## config.mk

```make
export PLATFORM = ihp-sg13g2
export DESIGN_NAME = freq_meter_gated
export DESIGN_NICKNAME = d
export VERILOG_FILES = /design/src/rtl/freq_meter_gated.sv
export SDC_FILE = /design/constraint.sdc
export NUM_CORES = 1
export LEC_CHECK = 0
export BUFFER_PORTS_ARGS = -buffer_cell sg13g2_buf_2
export CORE_UTILIZATION = 59
export CTS_CLUSTER_SIZE = 4
export DETAILED_ROUTE_END_ITERATION = 8
export PLACE_DENSITY_LB_ADDON = 0.15
export RECOVER_POWER = 50
export SLEW_MARGIN = 10
export SYNTH_ARGS = -nofsm -noshare
export SYNTH_HDL_FRONTEND = slang
export SYNTH_SLANG_ARGS = --single-unit
```

## constraint.sdc

```tcl
create_clock -name clk -period 1.9 [get_ports clk]
set_clock_uncertainty 0.15 [all_clocks]
set_input_delay 0.19 -clock clk [delete_from_list [all_inputs] [get_ports clk]]
set_output_delay 0.19 -clock clk [all_outputs]
set_load 0.005 [all_outputs]
```

## src/rtl/freq_meter_gated.sv

```systemverilog
// Gated frequency / period meter for an asynchronous pulse train.
// Frequency mode counts edges per gate window; period mode counts clk cycles between edges.
module freq_meter_gated #(
    parameter int CNT_W       = 16,
    parameter int GATE_W      = 16,
    parameter int SYNC_STAGES = 2
) (
    input  logic              clk,
    input  logic              reset,
    input  logic              pulse,
    input  logic              enable,
    input  logic              mode,
    input  logic [GATE_W-1:0] gate_len,
    output logic [CNT_W-1:0]  N,
    output logic              valid,
    output logic              overflow,
    output logic              busy
);

    typedef enum logic [1:0] {IDLE, ARM, MEASURE} state_t;

    localparam logic [CNT_W-1:0]  CNT_MAX  = '1;
    localparam logic [CNT_W-1:0]  CNT_ONE  = CNT_W'(1);
    localparam logic [GATE_W-1:0] GATE_ONE = GATE_W'(1);

    state_t              state, state_n;
    logic [SYNC_STAGES-1:0] sync_q;
    logic                sync_prev, edge_det;
    logic [CNT_W-1:0]    cnt, cnt_n, cnt_inc, n_q, n_n;
    logic [GATE_W-1:0]   gate_cnt, gate_n, gate_load;
    logic                mode_q, mode_n;
    logic                ovf, ovf_n, ovf_inc;
    logic                ovf_q, ovf_out_n, valid_n;

    // Synchroniser chain followed by a single edge-detect flop.
    always_ff @(posedge clk or posedge reset) begin
        if (reset) begin
            sync_q    <= '0;
            sync_prev <= 1'b0;
        end else begin
            sync_q    <= {sync_q[SYNC_STAGES-2:0], pulse};
            sync_prev <= sync_q[SYNC_STAGES-1];
        end
    end

    assign edge_det  = sync_q[SYNC_STAGES-1] & ~sync_prev;
    assign cnt_inc   = (cnt == CNT_MAX) ? CNT_MAX : cnt + CNT_ONE;
    assign ovf_inc   = ovf | (cnt == CNT_MAX);
    assign gate_load = (gate_len == '0) ? GATE_ONE : gate_len;

    always_ff @(posedge clk or posedge reset) begin
        if (reset) begin
            state    <= IDLE;
            cnt      <= '0;
            gate_cnt <= '0;
            mode_q   <= 1'b0;
            ovf      <= 1'b0;
            n_q      <= '0;
            ovf_q    <= 1'b0;
            valid    <= 1'b0;
        end else begin
            state    <= state_n;
            cnt      <= cnt_n;
            gate_cnt <= gate_n;
            mode_q   <= mode_n;
            ovf      <= ovf_n;
            n_q      <= n_n;
            ovf_q    <= ovf_out_n;
            valid    <= valid_n;
        end
    end

    always_comb begin
        state_n   = state;
        cnt_n     = cnt;
        gate_n    = gate_cnt;
        mode_n    = mode_q;
        ovf_n     = ovf;
        n_n       = n_q;
        ovf_out_n = ovf_q;
        valid_n   = 1'b0;
        case (state)
            IDLE: begin
                if (enable) begin
                    mode_n = mode;
                    cnt_n  = '0;
                    ovf_n  = 1'b0;
                    if (!mode) begin
                        state_n = MEASURE;
                        gate_n  = gate_load;
                    end else begin
                        state_n = ARM;
                    end
                end
            end
            ARM: begin
                if (!enable) begin
                    state_n = IDLE;
                end else if (edge_det) begin
                    state_n = MEASURE;
                    cnt_n   = CNT_ONE;
                    ovf_n   = 1'b0;
                end
            end
            MEASURE: begin
                if (!enable) begin
                    state_n = IDLE;
                end else if (!mode_q) begin
                    if (edge_det) begin
                        cnt_n = cnt_inc;
                        ovf_n = ovf_inc;
                    end
                    gate_n = gate_cnt - GATE_ONE;
                    // Last gate cycle: publish (including this cycle's edge) and reopen with no gap.
                    if (gate_cnt == GATE_ONE) begin
                        n_n       = cnt_n;
                        ovf_out_n = ovf_n;
                        valid_n   = 1'b1;
                        cnt_n     = '0;
                        ovf_n     = 1'b0;
                        gate_n    = gate_load;
                    end
                end else begin
                    if (edge_det) begin
                        n_n       = cnt;
                        ovf_out_n = ovf;
                        valid_n   = 1'b1;
                        cnt_n     = CNT_ONE;
                        ovf_n     = 1'b0;
                    end else begin
                        cnt_n = cnt_inc;
                        ovf_n = ovf_inc;
                    end
                end
            end
            default: state_n = IDLE;
        endcase
    end

    assign N        = n_q;
    assign overflow = ovf_q;
    assign busy     = (state != IDLE);

endmodule

```

## Word level (Yosys, flattened, before mapping)

Cells that the tools add are included.

- $add $sub $neg: 2
- Eq/ne operators: 13
- Muxes and demuxes: 43
- Bitwise operators: 3
- Reduce and logical (&&, ||, !) cells: 11

Operators by type and width:

| kind | number |
|---|---|
| $mux 16 | 18 |
| $pmux 16 s3 | 1 |
| $pmux 16 s2 | 1 |
| $add 16x1->16 const B | 1 |
| $eq 16x1->1 const B | 1 |
| $eq 16x16->1 const B | 1 |
| $logic_not 16->1 | 1 |
| $mux 1 | 16 |
| $ne 2x2->1 const B | 8 |
| $sub 16x1->16 const B | 1 |
| $mux 2 | 5 |
| $reduce_and 5->1 | 2 |
| $pmux 2 s3 | 1 |
| $reduce_bool 2->1 | 3 |
| $reduce_and 4->1 | 1 |
| $ne 3x3->1 const B | 1 |
| $pmux 1 s3 | 1 |
| $reduce_and 3->1 | 1 |
| $reduce_bool 3->1 | 1 |
| $eq 2x1->1 const B | 1 |
| $eq 2x2->1 const B | 1 |
| $logic_not 2->1 | 1 |
| $reduce_and 2->1 | 1 |
| $and 1x1->1 | 1 |
| other kinds (2) | 2 |

- Flip-flop bits (word level): 57
- Input bits: 21
- Output and inout bits: 19
- Logic and storage cells: 82

## Depth between registers and ports, before layout

Gate-level depths: netlist (run 1).

- Word-level depth: 7
- Mapped depth: 9
- Gate-level depth less buffers: 6

## Worst setup path after synthesis (run 1)

No wires, ideal clock.

- Path kind: register -> register
- From: register cnt[2]
- To: register n_q[12], in the netlist N[12]
- Setup time: 0.122 ns
- Arrival: 1.232 ns
- Required time: 1.628 ns
- Path slack: 0.396 ns
- Cell stages (with the launch flop): 8
- Path buffers: 1
- Clock period less this slack: 1.504 ns
- Cell sequence: dfrbpq_1 nand4_1 nor3_2 and2_1 buf_8 nand3_1 mux2_1 mux2_1

- Cells in the longest elaborated chain, start to end: 5
- Elaborated cells on any way between the ends: 6
- Classes of those cells: add/sub: 1; eq/ne: 1; mux: 4

RTL lines:

| item | line | text |
|---|---|---|
| start, declared | 29 | `logic [CNT_W-1:0] cnt, cnt_n, cnt_inc, n_q, n_n;` |
| start signal, assigned | 63 | `cnt <= cnt_n;` |
| $add 16x1->16 or $eq 16x16->1 (tied branches) | 47 | `assign cnt_inc = (cnt == CNT_MAX) ? CNT_MAX : cnt + CNT_ONE;` |
| $mux 16 * | 47 |  |
| $mux 16 * | 109 | `if (edge_det) begin` |
| $mux 16 * | 115 | `if (gate_cnt == GATE_ONE) begin` |
| $mux 16 * | 108 | `end else if (!mode_q) begin` |
| end signal, assigned | 67 | `n_q <= n_n;` |
| end, declared | 29 |  |

Mark *: on every way between the ends. The rest lies on a longest branch, timed or not. The select of a mux whose other input is x is not followed.
A chain may end at the register's enable or synchronous reset.

## Worst setup path in the final report (run 1)

- From: register gate_cnt[4]
- To: register n_q[11], in the netlist N[11]

- Cells in the longest elaborated chain, start to end: 3

RTL lines:

| item | line | text |
|---|---|---|
| start, declared | 30 | `logic [GATE_W-1:0] gate_cnt, gate_n, gate_load;` |
| start signal, assigned | 64 | `gate_cnt <= gate_n;` |
| $eq 16x1->1 | 115 |  |
| $reduce_bool 2->1 (no source line) | -- |  |
| $reduce_and 4->1 (no source line) | -- |  |

No other way between the ends.

==> results of run 1 <==
tightest hold or removal path, delay by kind of cell:
family / cells / cell delay, ps
buffers and inverters: 1 / 50
AND/OR/NAND/NOR: 1 / 80
AO/OA/AOI/OAI: 2 / 130
final timing paths:
path | startpoint | endpoint | slack (ps) | cells after the start
max | gate_cnt[4] | N[11] | 110 | 8
max reg2reg | gate_cnt[4] | N[11] | 110 | 8
max in group asynchronous | reset | cnt[8] | 1000 | 4
min reg2reg | sync_q[0] | sync_q[1] | 50 | 0
min | gate_len[0] | gate_cnt[0] | 40 | 4
min in group asynchronous | reset | sync_q[1] | 80 | 2
timing repair:
item	4_1_cts	5_1_grt
setup buffers	0	0
setup endpoints to repair	0	0
endpoints found under the hold margin	19	0
hold buffers	18	0
cells in the mapped netlist (all sizes together):
cell type,instances,area [um2]
nor3,14,149
nand3,26,236
nor2b,6,58.1
a21o,4,50.8
nand3b,2,25.4
or2,3,27.2
nand2b,8,78.0
and3,6,76.2
xnor2,1,14.5
and2,15,136
and4,3,43.5
o21ai,58,526
a221oi,4,58.1
a22oi,20,217
mux2,12,218
or3,2,25.4
or4,2,29.0
nand2,41,301
nor2,26,192
a21oi,44,399
nand4,8,87.1
nor4,7,98.0
dfrbpq,57,2790
buf,18,163
inv,19,105
final cells by class:
type	instances	area [um2]
multi-input combinational	312	3050
sequential	57	2790
fill	449	2630
timing repair buffer	100	951
clock buffer	17	392
inverter	19	105
clock inverter	7	38.1
per-layer routing:
metal | track usage (%) | part of all wire [%] | up-vias
Metal2 | 27.0 | 51 | 1573
Metal3 | 14.5 | 41 | 172
Metal4 | 0.482 | 7.8 | 0
Metal1 | - | - | 1720
Metal5 | 0 | 0 | -
placed cells by master (no fill, tap or decap), drive strengths merged:
cell,instances
a21o,4
a21oi,44
a221oi,4
a22oi,20
and2,15
and3,6
and4,3
buf,99
dfrbpq,57
dlygate4sd3,18
inv,26
mux2,12
nand2,41
nand2b,8
nand3,26
nand3b,2
nand4,8
nor2,26
nor2b,6
nor3,14
nor4,7
o21ai,58
or2,3
or3,2
or4,2
xnor2,1
logic make-up after synthesis:
| family | synth area share (%) |
|---|---|
| compound gates | 20.5 |
| xor+xnor | 0.238 |
| buf+inv | 4.40 |
| flops | 45.7 |
| mux | 3.57 |
| simple gates | 25.6 |
state kept, by name, summed over array words and instances, names as in the netlist:
signal,count
ovf,1
sync_q,2
state,2
mode_q,1
cnt,16
gate_cnt,16
N,16
valid,1
sync_prev,1
overflow,1
power by group:
part,switching (uW),internal (uW)
combinational,258,183
sequential,117,1830
clock,348,643
per-stage QoR:
step / utilization [%] / hold slack (ps)
2_1_floorplan: - / 33.6
3_3_place_gp: 66.4 / 37.8
3_5_place_dp: 66.4 / 44.8
4_1_cts: 73.7 / 17.9
5_1_grt: 73.6 / 20.0
6_report: 73.6 / 38.8
==> results.sh, run 1 <==
export IMPL_ant_nets=0
export IMPL_syn_inst=406
export IMPL_viasPerCell=6.77
export IMPL_worst_path_max_delay_cell="a22oi_1"
export IMPL_drtPass1Iterations=4
export IMPL_tns_ps=0
export IMPL_peakVddDrop_mv=7.21
export IMPL_yosysWarnings=1
export IMPL_finalCritPeriodShare_pct=94.1
export IMPL_n_tap_cell=0
export IMPL_cpMostUsedCell="nor4_2"
export IMPL_drv_fanout=1
export IMPL_slew_headroom_pct=86.3
export IMPL_cp_required_ps=1950
export IMPL_path_clk_slew_ps=30
export IMPL_grt_pass1_wl_um=20900
export IMPL_vias=3465
export IMPL_final_area_um2=7320
export IMPL_h_tree_depth=4
export IMPL_grt_pass1_vias=3321
export IMPL_cts_sinks=57
export IMPL_portBuffers=39
export IMPL_wl_metal4_um=1020
export IMPL_n_antenna_cell=0
export IMPL_synth_nets=427
export IMPL_drtIter0Drc=318
export IMPL_rsz0062_at_grt="no"
export IMPL_tritoncts="done"
export IMPL_max_cap_viol_count=0
export IMPL_synth_seq_cells=57
export IMPL_syn_area_per_cell_um2=15.0
export IMPL_drcViolationCount=0
export IMPL_place_inst=470
export IMPL_cp_start_kind="flip-flop"
export IMPL_path_cells="nor4_2 > nand2_2 > nor4_2 > a22oi_1 > buf_2 > buf_1 > nor2b_1 > a21oi_1"
export IMPL_nets=528
export IMPL_wl_metal3_um=5330
export IMPL_gp_congestion=0.481
export IMPL_grt_remaining_overflow=0
export IMPL_fin_ws_ps=112
export IMPL_start_util_pct=61.4
export IMPL_clk_latency_ps=330
export IMPL_die_w_um=137
export IMPL_place_ws_ps=152
export IMPL_drv_slew=0
export IMPL_final_cells=512
export IMPL_area_growth_pct=19.9
export IMPL_drt_total_wl_um=13100
export IMPL_finalSetupViolations=0
export IMPL_finalPower_uw=3380
export IMPL_drive_gt1_share_pct=11.9
export IMPL_hp_class="in2reg"
export IMPL_leakagePower_uw=0.212
export IMPL_critPathKind="reg2reg"
export IMPL_metal2Wirelength_um=6720
export IMPL_syn_cell_area_um2=6110
export IMPL_fmax_mhz=559
export IMPL_violations="fanout limit"
export IMPL_clock_path_buffers=2
export IMPL_crit_arrival_ps=1830
export IMPL_cp_slowest_stage_delay_ps=250
export IMPL_ios=40
export IMPL_chipHeight_um=137
export IMPL_grt_max_degree=17
export IMPL_synth_cell_type_count=34
export IMPL_die_area_um2=18700
export IMPL_path_delay_family="simple AND/OR/NAND/NOR gates"
export IMPL_critPathCaptureType="flip-flop"
export IMPL_critPathMaxFanout=7
export IMPL_cts_buffers=17
export IMPL_worst_pin_slew_ps=345
export IMPL_status="finished with violations"
export IMPL_dp_hpwl_um=9780
export IMPL_ys_seq_area_share_pct=45.7
export IMPL_worst_path_buf_inv=2
export IMPL_cts_root_buf="buf_4"
export IMPL_antenna_found_initial=0
export IMPL_hold_violations=0
export IMPL_rows=26
export IMPL_core_area_um2=9950
export IMPL_place_area_um2=6610
export IMPL_period_needed_ps=1790
export IMPL_cts_resized=0
export IMPL_grt_total_usage_pct=10.1
export IMPL_wire_per_inst_um=25.5
export IMPL_power_density_cell_area_nw_per_um2=461
Power figures use the tool's default switching activity.
==> run 2: changes to the inputs <==
--- a/config.mk
+++ b/config.mk
@@ -11,6 +11,7 @@
 export DETAILED_ROUTE_END_ITERATION = 8
 export PLACE_DENSITY_LB_ADDON = 0.15
 export RECOVER_POWER = 50
+export REMOVE_ABC_BUFFERS = 1
 export SLEW_MARGIN = 10
 export SYNTH_ARGS = -nofsm -noshare
 export SYNTH_HDL_FRONTEND = slang
==> run 2 against run 1 <==
Compared with the run above: the run still ends with fanout limit unresolved; via count shrank 0.46%; maximum frequency grew 3.6%; routed wire length shrank 3.1%; final cell count shrank 0.39%; power is essentially flat; clock-buffer cell count is the same; utilization shrank 0.073 points; die area is the same; non-clock buffer count shrank 2; final area is essentially flat; global-route usage shrank 0.22 points; critical path type unchanged; highest routed layer is now Metal5.
==> results.sh, run 2 (synthesis gave the netlist of run 1 again) <==
export IMPL_status="finished with violations"
export IMPL_violations="fanout limit"
export IMPL_period_needed_ps=1730
export IMPL_grt_pass1_vias=3347
export IMPL_n_tap_cell=0
export IMPL_h_tree_depth=4
export IMPL_crit_arrival_ps=1780
export IMPL_fin_ws_ps=174
export IMPL_leakagePower_uw=0.208
export IMPL_power_density_cell_area_nw_per_um2=462
export IMPL_hold_violations=0
export IMPL_grt_max_degree=17
export IMPL_gp_congestion=0.487
export IMPL_path_cells="nor4_2 > nand2_2 > nor4_2 > a22oi_1 > buf_1 > buf_1 > nor2b_1 > a21oi_1"
export IMPL_critPathMaxFanout=7
export IMPL_rrSetupSlack_ps=170
export IMPL_clk_latency_ps=330
export IMPL_cts_sinks=57
export IMPL_n_antenna_cell=0
export IMPL_start_util_pct=61.4
export IMPL_critPathKind="reg2reg"
export IMPL_max_cap_viol_count=0
export IMPL_portBuffers=39
export IMPL_area_growth_pct=19.8
export IMPL_fmax_mhz=579
export IMPL_r2r_cells=8
export IMPL_rows=26
export IMPL_critPathCaptureType="flip-flop"
export IMPL_chipHeight_um=137
export IMPL_drtIter0Drc=341
export IMPL_cts_resized=0
export IMPL_worstReg2RegStart="gate_cnt[3]"
export IMPL_drv_fanout=1
export IMPL_grt_pass1_wl_um=20700
export IMPL_path_clk_slew_ps=30
export IMPL_grt_total_usage_pct=9.87
export IMPL_place_ws_ps=221
export IMPL_rr_endpoint="N[11]"
export IMPL_final_common_cell="o21ai_1"
export IMPL_drtPass1Iterations=5
export IMPL_ios=40
export IMPL_finalCritPeriodShare_pct=90.9
export IMPL_ant_nets=0
export IMPL_tritoncts="done"
export IMPL_rsz0062_at_grt="no"
export IMPL_cts_buffers=17
export IMPL_peakVddDrop_mv=5.46
export IMPL_cts_root_buf="buf_4"
export IMPL_antenna_found_initial=0
export IMPL_worst_path_max_delay_cell="nor4_2"
export IMPL_drv_slew=0
export IMPL_vias=3449
export IMPL_nets=526
export IMPL_slew_headroom_pct=84.5
export IMPL_die_area_um2=18700
export IMPL_hp_class="in2async"
export IMPL_viasPerCell=6.76
export IMPL_drcViolationCount=0
export IMPL_layout_common_cells="58 x o21ai_1, 57 x dfrbpq_1, 46 x buf_1"
export IMPL_cp_start_kind="flip-flop"
export IMPL_core_area_um2=9950
export IMPL_worst_pin_slew_ps=388
export IMPL_finalSetupViolations=0
export IMPL_wire_per_inst_um=24.8
export IMPL_drive_gt1_share_pct=11.8
export IMPL_drt_total_wl_um=12700
export IMPL_cp_slowest_stage_delay_ps=220
export IMPL_dp_hpwl_um=9310
export IMPL_die_w_um=137
export IMPL_grt_remaining_overflow=0
export IMPL_tns_ps=0
export IMPL_nFillCells=464
export IMPL_clock_path_buffers=2
export IMPL_cp_required_ps=1960
## run 2: cell types whose count changed in the layout (fill, tap and decap cells not counted), sizes merged
cell | previous run | this run
buf | 99 | 96
dlygate4sd3 | 18 | 19
## run 2: what timing repair did
| action | in CTS | in global routing |
|---|---|---|
| setup buffers | 0 | 0 |
| hold buffers | 19 | 0 |
| endpoints found under the hold margin | 19 | 0 |
## run 2: layer usage
layer   track usage (%)  routed length (um)
Metal5                0                  40
Metal4            0.304                 801
Metal3             15.3                5630
Metal2             25.0                6180
## run 2: worst max-delay path by stage
stage                            from    end  depth (start not counted)
after floorplan             sync_q[1]   N[5]                          6
after global placement    gate_cnt[3]  N[11]                          8
after detailed placement  gate_cnt[3]  N[11]                          8
after CTS                 gate_cnt[3]  N[11]                          8
after global routing         state[0]  N[11]                          7
final                     gate_cnt[3]  N[11]                          8
## run 2: cell type report
class	instances	area [um2]	share of cell area, %
Sequential cell	57	2790	38.2
Clock buffer	17	392	5.36
Multi-Input combinational cell	312	3050	41.6
Timing Repair Buffer	98	943	12.9
Inverter	19	105	1.44
Clock inverter	7	38.1	0.521
## run 2: where the power goes
group          total (uW)  switching [uW]  internal (uW)
Clock                1000             359            644
Combinational         441             258            184
Sequential           1940             107           1830
Total                3380             723           2660
## run 2: worst max-delay path, delay by kind of cell (launching register included)
family,cells,cell delay (ps)
flip-flops,1,210
AO/OA/AOI/OAI,2,270
buffers and inverters,2,350
AND/OR/NAND/NOR,4,640
## run 2: stage by stage
| stage | instance area, um2 | instances | utilization [%] | power, uW | hold slack [ps] |
|---|---|---|---|---|---|
| 6_report | 7320 | 510 | 73.5 | 3380 | 47.0 |
| 5_1_grt | 7320 | 510 | 73.5 | 3530 | 56.7 |
| 4_1_cts | 7340 | 510 | 73.8 | 3390 | 21.3 |
| 3_5_place_dp | 6600 | 467 | 66.4 | 2360 | 37.1 |
| 3_3_place_gp | 6600 | 467 | 66.4 | 2340 | 38.8 |
| 2_1_floorplan | 5940 | 388 | - | 2200 | 33.6 |
==> run 3: changes to the inputs <==
==> constraint.sdc (replaced) <==
create_clock -name clk -period 1.8 [get_ports clk]
set_clock_uncertainty 0.15 [all_clocks]
set_input_delay 0.18 -clock clk [delete_from_list [all_inputs] [get_ports clk]]
set_output_delay 0.18 -clock clk [all_outputs]
set_load 0.005 [all_outputs]
==> run 3 against run 2 <==
Compared with the run above: worst hold slack lost 2.2 ps; first-iteration DRC count shrank 30%; utilization is 0.58 points higher; register-to-register slack got worse by 40 ps; critical path type unchanged; final cell count rose by 1.4%; critical endpoint is now N[9]; the run still ends with fanout limit unresolved; non-clock buffer count increased by 7.
==> results.sh, run 3 (synthesis gave the netlist of run 1 again) <==
export IMPL_tritoncts="done"
export IMPL_cp_slowest_stage_delay_ps=220
export IMPL_portBuffers=39
export IMPL_drtPass1Iterations=5
export IMPL_r2r_cells=8
export IMPL_max_cap_viol_count=0
export IMPL_cp_required_ps=1850
export IMPL_drtIter0Drc=240
export IMPL_path_cells="nor4_2 > nand2_2 > nor4_2 > a22oi_1 > buf_1 > buf_1 > buf_1 > o21ai_1"
export IMPL_antenna_found_initial=0
export IMPL_grt_use_metal3_pct=15.0
export IMPL_critPathKind="reg2reg"
export IMPL_ios=40
export IMPL_drt_total_wl_um=12800
export IMPL_tns_ps=0
export IMPL_fin_ws_ps=138
export IMPL_critPathMaxFanout=6
export IMPL_viasPerCell=6.78
export IMPL_crit_arrival_ps=1710
export IMPL_slew_headroom_pct=86.9
export IMPL_wire_per_inst_um=24.8
export IMPL_dp_hpwl_um=9570
export IMPL_die_w_um=137
export IMPL_cts_sinks=57
export IMPL_grt_pass1_wl_um=20600
export IMPL_core_area_um2=9950
export IMPL_gr_usage_metal2_pct=25.9
export IMPL_finalPower_uw=3570
export IMPL_layout_common_cells="58 x o21ai_1, 57 x dfrbpq_1, 51 x buf_1"
export IMPL_place_ws_ps=128
export IMPL_rrSetupSlack_ps=140
export IMPL_peakVddDrop_mv=4.76
export IMPL_cts_root_buf="buf_4"
export IMPL_rr_endpoint="N[9]"
export IMPL_path_clk_slew_ps=30
export IMPL_worstSetupStartpoint="gate_cnt[5]"
export IMPL_start_util_pct=61.4
export IMPL_rows=26
export IMPL_worstReg2RegStart="gate_cnt[5]"
export IMPL_grt_pass1_vias=3326
export IMPL_area_growth_pct=20.8
export IMPL_drive_gt1_share_pct=12.2
export IMPL_grt_metal4_usage_pct=0.406
export IMPL_nFillCells=464
export IMPL_worst_pin_slew_ps=329
export IMPL_nets=533
export IMPL_cpMostUsedCell="buf_1"
export IMPL_grt_busiest_layer="Metal2"
export IMPL_critPathCaptureType="flip-flop"
export IMPL_clock_path_buffers=2
export IMPL_cp_start_kind="flip-flop"
export IMPL_finalSetupViolations=0
export IMPL_n_antenna_cell=0
export IMPL_ant_nets=0
export IMPL_endpoint="N[9]"
export IMPL_status="finished with violations"
export IMPL_die_area_um2=18700
export IMPL_worst_path_max_delay_cell="nor4_2"
export IMPL_finalCritPeriodShare_pct=92.4
export IMPL_violations="fanout limit"
export IMPL_grt_remaining_overflow=0
export IMPL_final_common_cell="o21ai_1"
export IMPL_chipHeight_um=137
export IMPL_rsz0062_at_grt="no"
export IMPL_period_needed_ps=1660
export IMPL_n_tap_cell=0
export IMPL_leakagePower_uw=0.206
export IMPL_drcViolationCount=0
export IMPL_hp_class="reg2reg"
export IMPL_drv_fanout=1
export IMPL_gp_congestion=0.529
export IMPL_grt_max_degree=17
export IMPL_fmax_mhz=602
export IMPL_vias=3505
export IMPL_hold_violations=0
export IMPL_cts_buffers=17
export IMPL_h_tree_depth=4
export IMPL_drv_slew=0
export IMPL_grt_total_usage_pct=9.99
export IMPL_clk_latency_ps=340
export IMPL_power_density_cell_area_nw_per_um2=483
-- run 3: cell types whose count changed in the layout (fill, tap and decap cells not counted), sizes merged --
cell  change
buf       +7
-- run 3: cell type report --
cell class / count / area, um2 / area share [%]
multi-input cells: 312 / 3050 / 41.4
flip-flops and latches: 57 / 2790 / 37.9
repair buffers: 105 / 998 / 13.5
clock buffers: 17 / 392 / 5.31
inverters: 19 / 105 / 1.43
clock inverters: 7 / 38.1 / 0.517
-- run 3: power breakdown --
group / switching, uW / internal, uW / total (uW)
clock network: 374 / 680 / 1050
logic: 269 / 198 / 467
registers: 114 / 1930 / 2040
-- run 3: critical path: cells and delay by family, from the launching register on --
| kind | cells | cell delay, ps |
|---|---|---|
| AO/OA/AOI/OAI | 2 | 230 |
| flip-flops | 1 | 210 |
| buffers and inverters | 3 | 410 |
| AND/OR/NAND/NOR | 3 | 540 |
-- run 3: worst min-delay path by stage --
stage	from	cells after the start	end
after floorplan	sync_q[0]	0	sync_q[1]
after global placement	sync_q[0]	0	sync_q[1]
after detailed placement	sync_q[0]	0	sync_q[1]
after CTS	reset	2	cnt[1]
after global routing	reset	2	N[1]
final	sync_q[0]	0	sync_q[1]
-- run 3: per-layer routing --
layer   routed length (um)  share of wire (%)
Metal4                 886                6.9
Metal5                  12              0.094
Metal2                6490                 51
Metal3                5430                 42
-- run 3: timing repair --
| action | in CTS | in global routing |
|---|---|---|
| setup buffers | 0 | 0 |
| hold buffers | 19 | 0 |
| gates resized for setup | 0 | 1 |
| endpoints found under the hold margin | 21 | 0 |
| endpoints found under the setup margin | 0 | 10 |
-- run 3: stage by stage --
step / utilization (%) / hold slack [ps] / cell area (um2) / instances
after detailed placement: 66.8 / 38.5 / 6650 / 474
after floorplan: - / 33.6 / 5940 / 388
after global routing: 74.1 / 51.4 / 7380 / 517
after global placement: 66.8 / 38.1 / 6650 / 474
after CTS: 74.2 / 47.1 / 7390 / 517
final: 74.1 / 44.9 / 7380 / 517
